===== src/rtl/sram_1rw1r_ctrl.sv =====
// Valid/ready front end for a 1rw1r SRAM macro: channel A read/write on port 0, channel B read on port 1.
// Optional macro SRAM_RAW_FWD_EN forwards same-cycle A-write data to a B read instead of stalling B.
module sram_1rw1r_ctrl #(
    parameter int unsigned ADDR_WIDTH = 13,
    parameter int unsigned DATA_WIDTH = 32,
    parameter int unsigned RSP_DEPTH  = 2
) (
    input  logic                    clk,
    input  logic                    rst,

    input  logic                    a_req_valid,
    output logic                    a_req_ready,
    input  logic                    a_req_we,
    input  logic [ADDR_WIDTH-1:0]   a_req_addr,
    input  logic [DATA_WIDTH/8-1:0] a_req_wmask,
    input  logic [DATA_WIDTH-1:0]   a_req_wdata,
    output logic                    a_rsp_valid,
    input  logic                    a_rsp_ready,
    output logic [DATA_WIDTH-1:0]   a_rsp_rdata,

    input  logic                    b_req_valid,
    output logic                    b_req_ready,
    input  logic [ADDR_WIDTH-1:0]   b_req_addr,
    output logic                    b_rsp_valid,
    input  logic                    b_rsp_ready,
    output logic [DATA_WIDTH-1:0]   b_rsp_rdata,

    output logic                    sram_csb0,
    output logic                    sram_web0,
    output logic [DATA_WIDTH/8-1:0] sram_wmask0,
    output logic [ADDR_WIDTH-1:0]   sram_addr0,
    output logic [DATA_WIDTH-1:0]   sram_din0,
    input  logic [DATA_WIDTH-1:0]   sram_dout0,
    output logic                    sram_csb1,
    output logic [ADDR_WIDTH-1:0]   sram_addr1,
    input  logic [DATA_WIDTH-1:0]   sram_dout1
);

    localparam int unsigned NUM_LANES = DATA_WIDTH / 8;
    localparam int unsigned PTR_W     = $clog2(RSP_DEPTH);
    localparam int unsigned CNT_W     = $clog2(RSP_DEPTH + 1);
    localparam int unsigned USED_W    = CNT_W + 1;

    // ------------------------------------------------------------------
    // Channel A state
    // ------------------------------------------------------------------
    logic [DATA_WIDTH-1:0] a_buf_q [RSP_DEPTH];
    logic [PTR_W-1:0]      a_wptr_q, a_rptr_q;
    logic [CNT_W-1:0]      a_cnt_q, a_cnt_d;
    logic                  a_inflight_q;
    logic [USED_W-1:0]     a_used;
    logic                  a_acc, a_rd_acc, a_push, a_pop;

    // ------------------------------------------------------------------
    // Channel B state
    // ------------------------------------------------------------------
    logic [DATA_WIDTH-1:0] b_buf_q [RSP_DEPTH];
    logic [PTR_W-1:0]      b_wptr_q, b_rptr_q;
    logic [CNT_W-1:0]      b_cnt_q, b_cnt_d;
    logic                  b_inflight_q;
    logic [USED_W-1:0]     b_used;
    logic                  b_credit, b_acc, b_push, b_pop;
    logic [DATA_WIDTH-1:0] b_push_data;

    logic                  raw_hit;

    // Credit counts both buffered words and the read whose data lands next edge.
    assign a_used      = USED_W'(a_cnt_q) + USED_W'(a_inflight_q);
    assign b_used      = USED_W'(b_cnt_q) + USED_W'(b_inflight_q);
    assign a_req_ready = ~rst & (a_used < USED_W'(RSP_DEPTH));
    assign b_credit    = ~rst & (b_used < USED_W'(RSP_DEPTH));

    assign a_acc    = a_req_valid & a_req_ready;
    assign a_rd_acc = a_acc & ~a_req_we;
    assign b_acc    = b_req_valid & b_req_ready;

    assign raw_hit  = a_acc & a_req_we & b_req_valid & (a_req_addr == b_req_addr);

    assign a_push      = a_inflight_q;
    assign a_rsp_valid = (a_cnt_q != '0);
    assign a_pop       = a_rsp_valid & a_rsp_ready;
    assign a_rsp_rdata = a_buf_q[a_rptr_q];

    assign b_push      = b_inflight_q;
    assign b_rsp_valid = (b_cnt_q != '0);
    assign b_pop       = b_rsp_valid & b_rsp_ready;
    assign b_rsp_rdata = b_buf_q[b_rptr_q];

    // ------------------------------------------------------------------
    // Macro drive
    // ------------------------------------------------------------------
    assign sram_csb0   = ~a_acc;
    assign sram_web0   = ~a_req_we;
    assign sram_wmask0 = a_req_wmask;
    assign sram_addr0  = a_req_addr;
    assign sram_din0   = a_req_wdata;
    assign sram_csb1   = ~b_acc;
    assign sram_addr1  = b_req_addr;

`ifdef SRAM_RAW_FWD_EN
    logic                  fwd_q;
    logic [DATA_WIDTH-1:0] fwd_wdata_q;
    logic [NUM_LANES-1:0]  fwd_wmask_q;

    assign b_req_ready = b_credit;

    always_ff @(posedge clk or posedge rst) begin
        if (rst) begin
            fwd_q       <= 1'b0;
            fwd_wdata_q <= '0;
            fwd_wmask_q <= '0;
        end else begin
            fwd_q <= raw_hit & b_acc;
            if (raw_hit & b_acc) begin
                fwd_wdata_q <= a_req_wdata;
                fwd_wmask_q <= a_req_wmask;
            end
        end
    end

    // The macro may return pre-write data for the hazard read; patch in written lanes.
    always_comb begin
        b_push_data = sram_dout1;
        if (fwd_q) begin
            for (int i = 0; i < NUM_LANES; i++) begin
                if (fwd_wmask_q[i]) begin
                    b_push_data[8*i +: 8] = fwd_wdata_q[8*i +: 8];
                end
            end
        end
    end
`else
    // Stall B for one cycle so it reads after the write has landed.
    assign b_req_ready = b_credit & ~raw_hit;
    assign b_push_data = sram_dout1;
`endif

    // ------------------------------------------------------------------
    // Count next-state
    // ------------------------------------------------------------------
    always_comb begin
        a_cnt_d = a_cnt_q;
        case ({a_push, a_pop})
            2'b10:   a_cnt_d = a_cnt_q + CNT_W'(1);
            2'b01:   a_cnt_d = a_cnt_q - CNT_W'(1);
            default: a_cnt_d = a_cnt_q;
        endcase
    end

    always_comb begin
        b_cnt_d = b_cnt_q;
        case ({b_push, b_pop})
            2'b10:   b_cnt_d = b_cnt_q + CNT_W'(1);
            2'b01:   b_cnt_d = b_cnt_q - CNT_W'(1);
            default: b_cnt_d = b_cnt_q;
        endcase
    end

    // ------------------------------------------------------------------
    // Channel A response buffer
    // ------------------------------------------------------------------
    always_ff @(posedge clk or posedge rst) begin
        if (rst) begin
            a_cnt_q      <= '0;
            a_wptr_q     <= '0;
            a_rptr_q     <= '0;
            a_inflight_q <= 1'b0;
            for (int i = 0; i < RSP_DEPTH; i++) begin
                a_buf_q[i] <= '0;
            end
        end else begin
            a_inflight_q <= a_rd_acc;
            a_cnt_q      <= a_cnt_d;
            if (a_push) begin
                a_buf_q[a_wptr_q] <= sram_dout0;
                a_wptr_q          <= a_wptr_q + PTR_W'(1);
            end
            if (a_pop) begin
                a_rptr_q <= a_rptr_q + PTR_W'(1);
            end
        end
    end

    // ------------------------------------------------------------------
    // Channel B response buffer
    // ------------------------------------------------------------------
    always_ff @(posedge clk or posedge rst) begin
        if (rst) begin
            b_cnt_q      <= '0;
            b_wptr_q     <= '0;
            b_rptr_q     <= '0;
            b_inflight_q <= 1'b0;
            for (int i = 0; i < RSP_DEPTH; i++) begin
                b_buf_q[i] <= '0;
            end
        end else begin
            b_inflight_q <= b_acc;
            b_cnt_q      <= b_cnt_d;
            if (b_push) begin
                b_buf_q[b_wptr_q] <= b_push_data;
                b_wptr_q          <= b_wptr_q + PTR_W'(1);
            end
            if (b_pop) begin
                b_rptr_q <= b_rptr_q + PTR_W'(1);
            end
        end
    end

endmodule

===== config.mk =====
export PLATFORM = ihp-sg13g2
export DESIGN_NAME = sram_1rw1r_ctrl
export DESIGN_NICKNAME = d
export VERILOG_FILES = /design/src/rtl/sram_1rw1r_ctrl.sv
export SDC_FILE = /design/constraint.sdc
export NUM_CORES = 1
export LEC_CHECK = 0
export BUFFER_PORTS_ARGS = -buffer_cell sg13g2_buf_2
export CAP_MARGIN = 20
export CORE_MARGIN = 30
export CORE_UTILIZATION = 50
export CTS_CLUSTER_DIAMETER = 50
export CTS_CLUSTER_SIZE = 7
export DETAILED_ROUTE_END_ITERATION = 10
export HOLD_SLACK_MARGIN = 0.12
export PLACE_DENSITY = 0.88
export SYNTH_ARGS = -nofsm -noshare
export SYNTH_HDL_FRONTEND = slang
export SYNTH_SLANG_ARGS = --single-unit
export TNS_END_PERCENT = 100

===== constraint.sdc =====
create_clock -name clk -period 5.3 [get_ports clk]
set_input_delay 1.59 -clock clk [delete_from_list [all_inputs] [get_ports clk]]
set_output_delay 1.59 -clock clk [all_outputs]
set_load 0.02 [all_outputs]

==> results of run 1 <==
[routing by layer]
layer	GRT usage [%]	vias up	part of all wire (%)
Metal1	-	2142	-
Metal3	11.1	78	43
Metal4	0.389	0	1.9
Metal5	0	-	0
Metal2	18.3	2000	55
[flip-flops by register name (all words and copies together) (netlist names)]
register and cells:
a_buf_q 64, b_buf_q 64, a_cnt_q 2, b_cnt_q 2
a_inflight_q 1, a_rptr_q 1, a_wptr_q 1, b_inflight_q 1
b_rptr_q 1, b_wptr_q 1
[layout make-up]
| class | count | area (µm²) |
|---|---|---|
| Multi-Input combinational cell | 250 | 4130 |
| Timing Repair Buffer | 240 | 2090 |
| Clock inverter | 10 | 54.4 |
| Inverter | 7 | 38.1 |
| Fill cell | 1027 | 8430 |
| Clock buffer | 49 | 1500 |
| Sequential cell | 138 | 6760 |
[worst reg2reg max path: stages, from the launching register on]
cell	delay, ns
dfrbpq_1	0.23
inv_1	0.08
nor2_2	0.15
buf_1	0.24
buf_1	0.25
buf_1	0.27
mux2_1	0.22
[layout by cell type (no fill, tap or decap), types with 4 or more instances in the layout]
master | Yosys | layout
inv_1 | 7 | 17
a21oi_1 | 6 | 6
buf_16 | 1 | 16
mux2_1 | 192 | 192
dfrbpq_1 | 138 | 138
buf_1 | 69 | 47
buf_8 | 3 | 33
buf_2 | 12 | 193
xnor2_1 | 16 | 16
nand2_1 | 5 | 5
o21ai_1 | 4 | 4
[Yosys cell counts, types with 4 or more instances]
| library cell | instances | area [µm²] |
|---|---|---|
| dfrbpq_1 | 138 | 6760 |
| inv_1 | 7 | 38.1 |
| a21oi_1 | 6 | 54.4 |
| buf_2 | 12 | 109 |
| mux2_1 | 192 | 3480 |
| o21ai_1 | 4 | 36.3 |
| xnor2_1 | 16 | 232 |
| nand2_1 | 5 | 36.3 |
| buf_1 | 69 | 501 |
[cell families (layout without fill, tap and decap cells)]
family | after synthesis | count (layout) | share of synthesized area [%]
AOI/OAI and AO/OA | 11 | 11 | 0.887
muxes | 192 | 192 | 29.9
and+or+nand+nor | 28 | 28 | 2.30
xor gates and xnor gates | 19 | 19 | 2.37
DFF | 138 | 138 | 58.0
buffers and inverters | 92 | 306 | 6.55
[where the power goes]
part | switching, W | internal [W] | total (W)
clock network | 0.000371 | 0.000899 | 0.00127
registers | 0.000181 | 0.00209 | 0.00227
logic | 0.000608 | 0.000721 | 0.00133
[how the worst max path moves through the flow]
| stage | startpoint | end | slack, ns |
|---|---|---|---|
| floorplan | rst | a_buf_q[0]$_DFFE_PP0P_ | 1.15 |
| global placement | rst | sram_csb1 | 1.38 |
| detailed placement | rst | sram_csb1 | 1.37 |
| CTS | rst | sram_csb1 | 1.36 |
| global route | rst | sram_csb1 | 1.31 |
| finish | rst | sram_csb1 | 1.38 |
[metrics by stage]
stage | std cells | hold slack, ns
after floorplan | 480 | 0.264
after global placement | 635 | 0.270
after detailed placement | 635 | 0.273
after CTS | 694 | 0.283
after global routing | 694 | 0.298
final | 694 | 0.277
==> summary.txt, run 1 <==
Floorplan
  – Width of the die: 213 µm
  – Die span in y: 213 µm
  – Starting Density: 50.7%
  – Total die area: 45200 µm²
  – Top-Level Pins: 266
  – Core Area: 23000 µm²
  – Tapcells: 0
  – # rows: 40

Timing
  – # setup viols final: 0
  – PnR worst setup slack: 1.38 ns
  – Final Cycle Share: 74.0%
  – Max-fanout violation count: 1
  – Endpoints failing hold: 0
  – Max_slew headroom: 89.6%
  – Worst Tran Pin Value: 0.260 ns
  – Minimum clock period: 3.92 ns
  – Clock skew: 0.0147 ns
  – Setup TNS: 0 ns
  – Unrepaired setup endpoints after global routing: false
  – F_max: 0.255 GHz
  – Max-slew violation count: 0

Clocking
  – Worst skew pair latency: 0.37 ns
  – Clock buffer depth: 3
  – Number of CTS-inserted buffers: 49
  – H-tree level count: 5
  – Setup bufs post-CTS: 0
  – Clk slew on worst S/H paths: 0.02 ns
  – CTS Root Cell: buf_8
  – Resized Gates After CTS: 0
  – Post-CTS Hold Buffers: 0
  – CTS tree: built
  – Clk sinks: 138

Critical path
  – Reg-to-Reg End: b_buf_q[47]$_DFFE_PP0P_
  – Startpoint Class: input pin
  – Critical Path End Type: output pin
  – Crit. path cell count: 6
  – Reg2reg start: b_inflight_q$_DFF_PP0_
  – Worst path slowest cell: nor4_2
  – Critical path cell sequence: buf_2 -> nor2_2 -> nand3_1 -> nor4_2 -> a21o_1 -> buf_2
  – Worst reg-to-reg setup slack: 3.74 ns
  – CP delay by family, top: simple AND/OR/NAND/NOR gates
  – Critical path buffer and inverter count: 2
  – Critical Path AT: 2.33 ns
  – CP max FO: 3
  – R2R depth: 6
  – Most used cell, CP: buf_2
  – WS Path Type: in -> out
  – Max incr delay on CP: 0.21 ns
  – Critical Path RT: 3.71 ns

Placed design
  – Placement Setup Slack: 1.37 ns
  – RePlAce Congestion: 0.590
  – Final HPWL DP: 19800 µm
  – Buffers on Ports: 193
  – Post-placement cell area: 13000 µm²

Cells and area
  – ANT cells: 0
  – Final Util: 63.4%
  – Layout cell share with drive strength beyond 1: 35.6%
  – Post-route cell area: 14600 µm²
  – Layout Nets: 819
  – Area Growth Syn to Fin: 25.1%

Outcome
  – Status: finished with violations
  – Failing checks: max-fanout violations

Worst hold path
  – Worst min path class: reg -> reg
  – WHS Endpoint: b_rptr_q$_DFFE_PP0P_
  – Hold Crit Start: b_rptr_q$_DFFE_PP0P_
  – Worst hold path cell count: 1

Global route
  – First-pass GRT wire length: 36200 µm
  – Total congestion overflow: 0
  – Largest net degree at the start of global routing: 17
  – Number of global-route vias before repair: 4770
  – All-Layer GR Usage: 7.24%
  – Initial antenna violation count: 0

Pwr
  – Static leakage: 665 nW
  – Pwr/cell area: 334 nW/µm²
  – Overall Power: 0.00487 W
  – Peak VDD IR: 4.37 mV

Route
  – Initial DRC count: 175
  – Metal2 WL: 13700 µm
  – DRC errors left: 0
  – Metal3 Wirelength: 10700 µm
  – DR WL Metal4: 476 µm
  – Router iterations before antenna repair: 4
  – Vias per cell: 6.08
  – Per-cell routed wire length: 35.8 µm
  – Via count: 4220
  – Antenna-violating nets left: 0
  – Routed WL: 24900 µm

Synth
  – Sequential-to-total area share from yosys stat: 58.0%
  – Number of synthesized register bits: 138
  – Primary FF master, synth: dfrbpq_1
  – Synth Instances: 480
  – Yosys warns: 1
  – Mapped Avg Cell Area: 24.3 µm²
  – Distinct cell type count after synthesis: 25
  – Post-Syn Nets: 613
  – Post-Synthesis Cell Area: 11700 µm²

Flow run
  – Max-Cap Viols: 0
No activity file was read; power rests on OpenSTA's default activity.
==> inputs of run 2 (changes only) <==
--- a/config.mk
+++ b/config.mk
@@ -8,12 +8,12 @@
 export BUFFER_PORTS_ARGS = -buffer_cell sg13g2_buf_2
 export CAP_MARGIN = 20
 export CORE_MARGIN = 30
-export CORE_UTILIZATION = 50
+export CORE_UTILIZATION = 46
 export CTS_CLUSTER_DIAMETER = 50
 export CTS_CLUSTER_SIZE = 7
 export DETAILED_ROUTE_END_ITERATION = 10
 export HOLD_SLACK_MARGIN = 0.12
-export PLACE_DENSITY = 0.88
+export PLACE_DENSITY = 0.85
 export SYNTH_ARGS = -nofsm -noshare
 export SYNTH_HDL_FRONTEND = slang
 export SYNTH_SLANG_ARGS = --single-unit
==> constraint.sdc (replaced) <==
create_clock -name clk -period 3.5 [get_ports clk]
set_input_delay 1.05 -clock clk [delete_from_list [all_inputs] [get_ports clk]]
set_output_delay 1.05 -clock clk [all_outputs]
set_load 0.02 [all_outputs]
==> run 2 against run 1 <==
The flow still finishes with violations (max-fanout violations); sequential power grew 52%; final cell count grew 0.43%; via count grew 0.24%; wire length grew 2.3%; combinational power grew 51%; total power grew 51%; setup slack lost 0.79 ns; worst hold slack gained 0.022 ns; critical path depth is the same; critical path type unchanged; largest power group unchanged; highest routed layer unchanged.
==> summary.txt, run 2 (synthesis gave the netlist of run 1 again) <==
Floorplan
  – Total die area: 48000 µm²
  – Width of the die: 219 µm
  – # rows: 42
  – Top-Level Pins: 266
  – Starting Density: 46.2%
  – Die span in y: 219 µm
  – Tapcells: 0
  – Core Area: 25200 µm²

Timing
  – Setup TNS: 0 ns
  – PnR worst setup slack: 0.587 ns
  – Max_slew headroom: 89.9%
  – Endpoints failing hold: 0
  – Minimum clock period: 2.91 ns
  – # setup viols final: 0
  – Unrepaired setup endpoints after global routing: false
  – Worst Tran Pin Value: 0.253 ns
  – Clock skew: 0.00650 ns
  – Max-slew violation count: 0
  – Final Cycle Share: 83.2%
  – F_max: 0.343 GHz
  – Max-fanout violation count: 1

Cells and area
  – Layout Nets: 822
  – Commonest cells after routing, fill and taps aside: buf_2 (193), mux2_1 (192), dfrbpq_1 (138), buf_1 (50), buf_8 (33)
  – Commonest non-fill, non-tap cell in the layout: buf_2
  – Area Growth Syn to Fin: 25.3%
  – Layout cell share with drive strength beyond 1: 35.6%
  – Top flop regs: a_buf_q x64, b_buf_q x64
  – Fin cells: 697
  – ANT cells: 0

Route
  – Metal2 WL: 14000 µm
  – Antenna-violating nets left: 0
  – Router iterations before antenna repair: 4
  – Via count: 4230
  – DR WL Metal4: 375 µm
  – Routed WL: 25400 µm
  – Per-cell routed wire length: 36.5 µm
  – Uppermost layer routed: Metal4
  – Vias per cell: 6.07
  – DRC errors left: 0
  – Metal3 Wirelength: 11000 µm
  – Initial DRC count: 188

Global route
  – Largest net degree at the start of global routing: 17
  – Total congestion overflow: 0
  – All-Layer GR Usage: 7.00%
  – Initial antenna violation count: 0
  – First-pass GRT wire length: 37200 µm
  – Number of global-route vias before repair: 4817

Placed design
  – Final HPWL DP: 20300 µm
  – RePlAce Congestion: 0.619
  – Cell Count Post-Placement: 638
  – Placement Setup Slack: 0.585 ns
  – Buffers on Ports: 193

Critical path
  – WS Path Type: in -> out
  – Critical Path End Type: output pin
  – Worst path slowest cell: nor4_2
  – CP delay by family, top: simple AND/OR/NAND/NOR gates
  – Startpoint Class: input pin
  – Max incr delay on CP: 0.23 ns
  – Critical Path RT: 2.45 ns
  – Critical path buffer and inverter count: 2
  – Critical path cell sequence: buf_2 -> nor2_2 -> nand3_1 -> nor4_2 -> a21o_1 -> buf_2
  – Critical Path AT: 1.86 ns
  – Most used cell, CP: buf_2
  – CP max FO: 3

Pwr
  – Reg power frac: 46.7%
  – Switching Fraction: 23.8%
  – Overall Power: 0.00738 W
  – Pwr/cell area: 505 nW/µm²
  – Clock Power Share: 26.1%
  – Peak VDD IR: 7.38 mV
  – Static leakage: 798 nW
  – Combinational share of power: 27.2%
  – Psw: 0.00175 W
  – P_int: 0.00563 W

Clocking
  – Number of CTS-inserted buffers: 49
  – Setup bufs post-CTS: 0
  – Post-CTS Hold Buffers: 0
  – Clk sinks: 138
  – Worst skew pair latency: 0.37 ns
  – CTS Root Cell: buf_8
  – Clk slew on worst S/H paths: 0.02 ns
  – Clock buffer depth: 3
  – Resized Gates After CTS: 0
  – CTS tree: built
  – H-tree level count: 5

Flow run
  – Max-Cap Viols: 0

Worst hold path
  – Worst min path class: reg -> reg

Outcome
  – Failing checks: max-fanout violations
  – Status: finished with violations
[run 2: per-stage QoR]
| step | hold slack [ns] | utilization, % | cell area [µm²] |
|---|---|---|---|
| 6_report | 0.299 | 57.9 | 14600 |
| 5_1_grt | 0.315 | 57.9 | 14600 |
| 4_1_cts | 0.308 | 57.9 | 14600 |
| 3_5_place_dp | 0.279 | 51.7 | 13000 |
| 3_3_place_gp | 0.275 | 51.7 | 13000 |
| 2_1_floorplan | 0.264 | - | 11700 |
[run 2: metal layers]
metal	track usage, %	vias to the layer above
Metal5	0	-
Metal4	0.291	0
Metal3	10.8	68
Metal2	17.7	2004
Metal1	-	2158
[run 2: layout make-up]
type	count	area, µm²
Inverter	7	39.9
Timing Repair Buffer	243	2110
Multi-Input combinational cell	250	4130
Sequential cell	138	6760
Clock buffer	49	1500
Fill cell	1220	10600
Clock inverter	10	54.4
[run 2: power by group through the flow]
stage / sequential, W / clock (W) / combinational (W)
floorplan: 0.00335 / 0 / 0.00140
global route: 0.00351 / 0.00203 / 0.00217
finish: 0.00344 / 0.00193 / 0.00201
CTS: 0.00345 / 0.00195 / 0.00205
global placement: 0.00343 / 0 / 0.00200
detailed placement: 0.00347 / 0 / 0.00204
[run 2: worst register-to-register path, delay by kind of cell (launching register included)]
kind	cells	stage delay (ns)
mux	1	0.22
simple gates	1	0.20
buf+inv	4	0.81
flops	1	0.24
[run 2: worst paths after layout]
| check | start | end | slack (ns) | depth (start not counted) |
|---|---|---|---|---|
| min in group asynchronous | rst | b_buf_q[56]$_DFFE_PP0P_ | 0.97 | 2 |
| max in group asynchronous | rst | a_buf_q[58]$_DFFE_PP0P_ | 1.76 | 5 |
| min | a_wptr_q$_DFFE_PP0P_ | a_wptr_q$_DFFE_PP0P_ | 0.30 | 1 |
| max | rst | sram_csb1 | 0.59 | 6 |
| max reg2reg | b_inflight_q$_DFF_PP0_ | b_buf_q[34]$_DFFE_PP0P_ | 1.93 | 6 |
| min reg2reg | a_wptr_q$_DFFE_PP0P_ | a_wptr_q$_DFFE_PP0P_ | 0.30 | 1 |
==> inputs of run 3 (changes only) <==
--- a/config.mk
+++ b/config.mk
@@ -5,6 +5,7 @@
 export SDC_FILE = /design/constraint.sdc
 export NUM_CORES = 1
 export LEC_CHECK = 0
+export ABC_AREA = 1
 export BUFFER_PORTS_ARGS = -buffer_cell sg13g2_buf_2
 export CAP_MARGIN = 20
 export CORE_MARGIN = 30
@@ -13,7 +14,7 @@
 export CTS_CLUSTER_SIZE = 7
 export DETAILED_ROUTE_END_ITERATION = 10
 export HOLD_SLACK_MARGIN = 0.12
-export PLACE_DENSITY = 0.85
+export PLACE_DENSITY = 0.84
 export SYNTH_ARGS = -nofsm -noshare
 export SYNTH_HDL_FRONTEND = slang
 export SYNTH_SLANG_ARGS = --single-unit
==> constraint.sdc (replaced) <==
create_clock -name clk -period 2.5 [get_ports clk]
set_input_delay 0.75 -clock clk [delete_from_list [all_inputs] [get_ports clk]]
set_output_delay 0.75 -clock clk [all_outputs]
set_load 0.02 [all_outputs]
==> run 3 against run 2 <==
The run still ends with max-fanout violations unresolved; setup slack got worse by 0.24 ns; via count rose by 27%; flip-flop and latch count did not move; final cell count rose by 40%; sequential power rose by 40%.
==> summary.txt, run 3 <==
Timing
  – Max-slew violation count: 0
  – Max_slew headroom: 89.7%
  – Final Cycle Share: 86.1%
  – F_max: 0.464 GHz
  – Unrepaired setup endpoints after global routing: false
  – Endpoints failing hold: 0
  – Max-fanout violation count: 1
  – Setup TNS: 0 ns
  – Worst Tran Pin Value: 0.257 ns
  – Minimum clock period: 2.15 ns
  – # setup viols final: 0
  – Clock skew: 0.00974 ns

Worst hold path
  – WHS Endpoint: a_buf_q[26]$_DFFE_PP0P_
  – Worst hold path cell count: 2
  – Hold Crit Start: a_buf_q[26]$_DFFE_PP0P_
  – Worst min path class: reg -> reg

Synth
  – Primary FF master, synth: dfrbpq_1
  – Most instantiated library cell after synthesis: nand2_1
  – Post-Syn Nets: 888
  – Post-synth top cells: nand2_1 (160), dfrbpq_1 (138), o21ai_1 (130)
  – Synth top area share: 54.6%
  – Synth Instances: 755
  – Distinct cell type count after synthesis: 22
  – Sequential-to-total area share from yosys stat: 54.6%
  – Number of synthesized register bits: 138
  – Post-Synthesis Cell Area: 12400 µm²
  – Mapped Avg Cell Area: 16.4 µm²
  – Synth area leader: dfrbpq_1
  – Yosys warns: 1
  – Top cells by area, synth: dfrbpq_1 (55%), o21ai_1 (9.5%), mux2_1 (9.4%), nand2_1 (9.4%), inv_1 (4.0%)

Clocking
  – Worst skew pair latency: 0.37 ns
  – CTS tree: built
  – H-tree level count: 5
  – Clk sinks: 138
  – Resized Gates After CTS: 0
  – Clock buffer depth: 3
  – CTS Root Cell: buf_8
  – Post-CTS Hold Buffers: 0
  – Setup bufs post-CTS: 0
  – Clk slew on worst S/H paths: 0.02 ns
  – Number of CTS-inserted buffers: 49

Placed design
  – Buffers on Ports: 193
  – RePlAce Congestion: 0.598
  – Post-placement cell area: 13700 µm²
  – Final HPWL DP: 21100 µm

Global route
  – Number of global-route vias before repair: 5832
  – Total congestion overflow: 0
  – First-pass GRT wire length: 39900 µm
  – Initial antenna violation count: 0
  – Largest net degree at the start of global routing: 17
  – All-Layer GR Usage: 6.92%

Cells and area
  – Layout Nets: 1101
  – Layout cell share with drive strength beyond 1: 26.0%
  – Post-route cell area: 15300 µm²
  – ANT cells: 0
  – FILL cells: 1400
  – Area Growth Syn to Fin: 23.6%
  – Commonest non-fill, non-tap cell in the layout: buf_2
  – Top flop regs: a_buf_q x64, b_buf_q x64
  – Commonest cells after routing, fill and taps aside: buf_2 (195), nand2_1 (160), dfrbpq_1 (138), o21ai_1 (130), inv_1 (100)

Critical path
  – WS Path Type: in -> out
  – Critical Path AT: 1.40 ns
  – R2R depth: 7
  – Startpoint Class: input pin
  – Worst reg-to-reg setup slack: 1.22 ns
  – Reg-to-Reg End: a_buf_q[42]$_DFFE_PP0P_
  – Reg2reg start: a_inflight_q$_DFF_PP0_
  – CP max FO: 3
  – Critical Path End Type: output pin
  – Critical Path RT: 1.75 ns

Floorplan
  – Top-Level Pins: 266
  – Starting Density: 46.5%
  – Width of the die: 224 µm
  – Total die area: 50200 µm²
  – Die span in y: 224 µm
  – # rows: 43
  – Core Area: 26600 µm²
  – Tapcells: 0

Route
  – Vias per cell: 5.51
  – Via count: 5373
  – Router iterations before antenna repair: 4
  – Routed WL: 26600 µm
  – DRC errors left: 0
  – Antenna-violating nets left: 0
  – Initial DRC count: 168
  – Per-cell routed wire length: 27.2 µm

Outcome
  – Failing checks: max-fanout violations
  – Status: finished with violations

Pwr
  – Overall Power: 0.0103 W
  – Peak VDD IR: 6.97 mV
  – Static leakage: 826 nW
  – Pwr/cell area: 676 nW/µm²

Flow run
  – Max-Cap Viols: 0
[run 3: worst max-delay path: stages]
cell and delay [ns]:
buf_2 0.06, inv_1 0.04, nor2_1 0.03, nor2_1 0.09
inv_1 0.05, nor2_1 0.07, nand2_1 0.06, nor2_1 0.06
nand2_1 0.05, nand3_1 0.04, buf_2 0.11
[run 3: stage by stage]
step                      worst slack, ns  utilization (%)  cells  hold WS [ns]
after floorplan                    0.0199                -    755         0.264
after global placement              0.341             51.6    917         0.276
after detailed placement            0.343             51.6    917         0.280
after CTS                           0.336             57.5    976         0.288
after global routing                0.227             57.5    976         0.301
final                               0.347             57.5    976         0.287
[run 3: layer usage]
layer / track usage [%] / wire (µm) / vias to the layer above
Metal5: 0 / 0 / -
Metal1: - / - / 2885
Metal3: 10.8 / 11400 / 74
Metal4: 0.367 / 676 / 0
Metal2: 17.2 / 14500 / 2414
[run 3: power by group]
| part | internal (W) | switching, W |
|---|---|---|
| clock network | 0.00191 | 0.000789 |
| logic | 0.00130 | 0.00151 |
| registers | 0.00445 | 0.000380 |
[run 3: kinds of logic after synthesis]
kind of cell,count (synthesis),synth area share (%)
xor gates and xnor gates,18,2.11
and+or+nand+nor,210,12.7
buffers and inverters,192,11.4
DFF,138,54.6
AOI/OAI and AO/OA,133,9.81
muxes,64,9.39
[run 3: how the worst max path moves through the flow]
stage,from,slack [ns],to
floorplan,rst,0.02,sram_csb1
global placement,b_req_addr[8],0.34,sram_csb1
detailed placement,rst,0.34,b_req_ready
CTS,a_rptr_q$_DFFE_PP0P_,0.34,a_rsp_rdata[4]
global route,b_req_addr[8],0.23,sram_csb1
finish,b_req_addr[8],0.35,sram_csb1
[run 3: cell type report]
type	instances	area, µm²	area share [%]
inverter	92	512	3.35
timing repair buffer	262	2260	14.8
clock inverter	10	54.4	0.356
multi-input combinational	425	4200	27.5
clock buffer	49	1500	9.84
sequential	138	6760	44.2
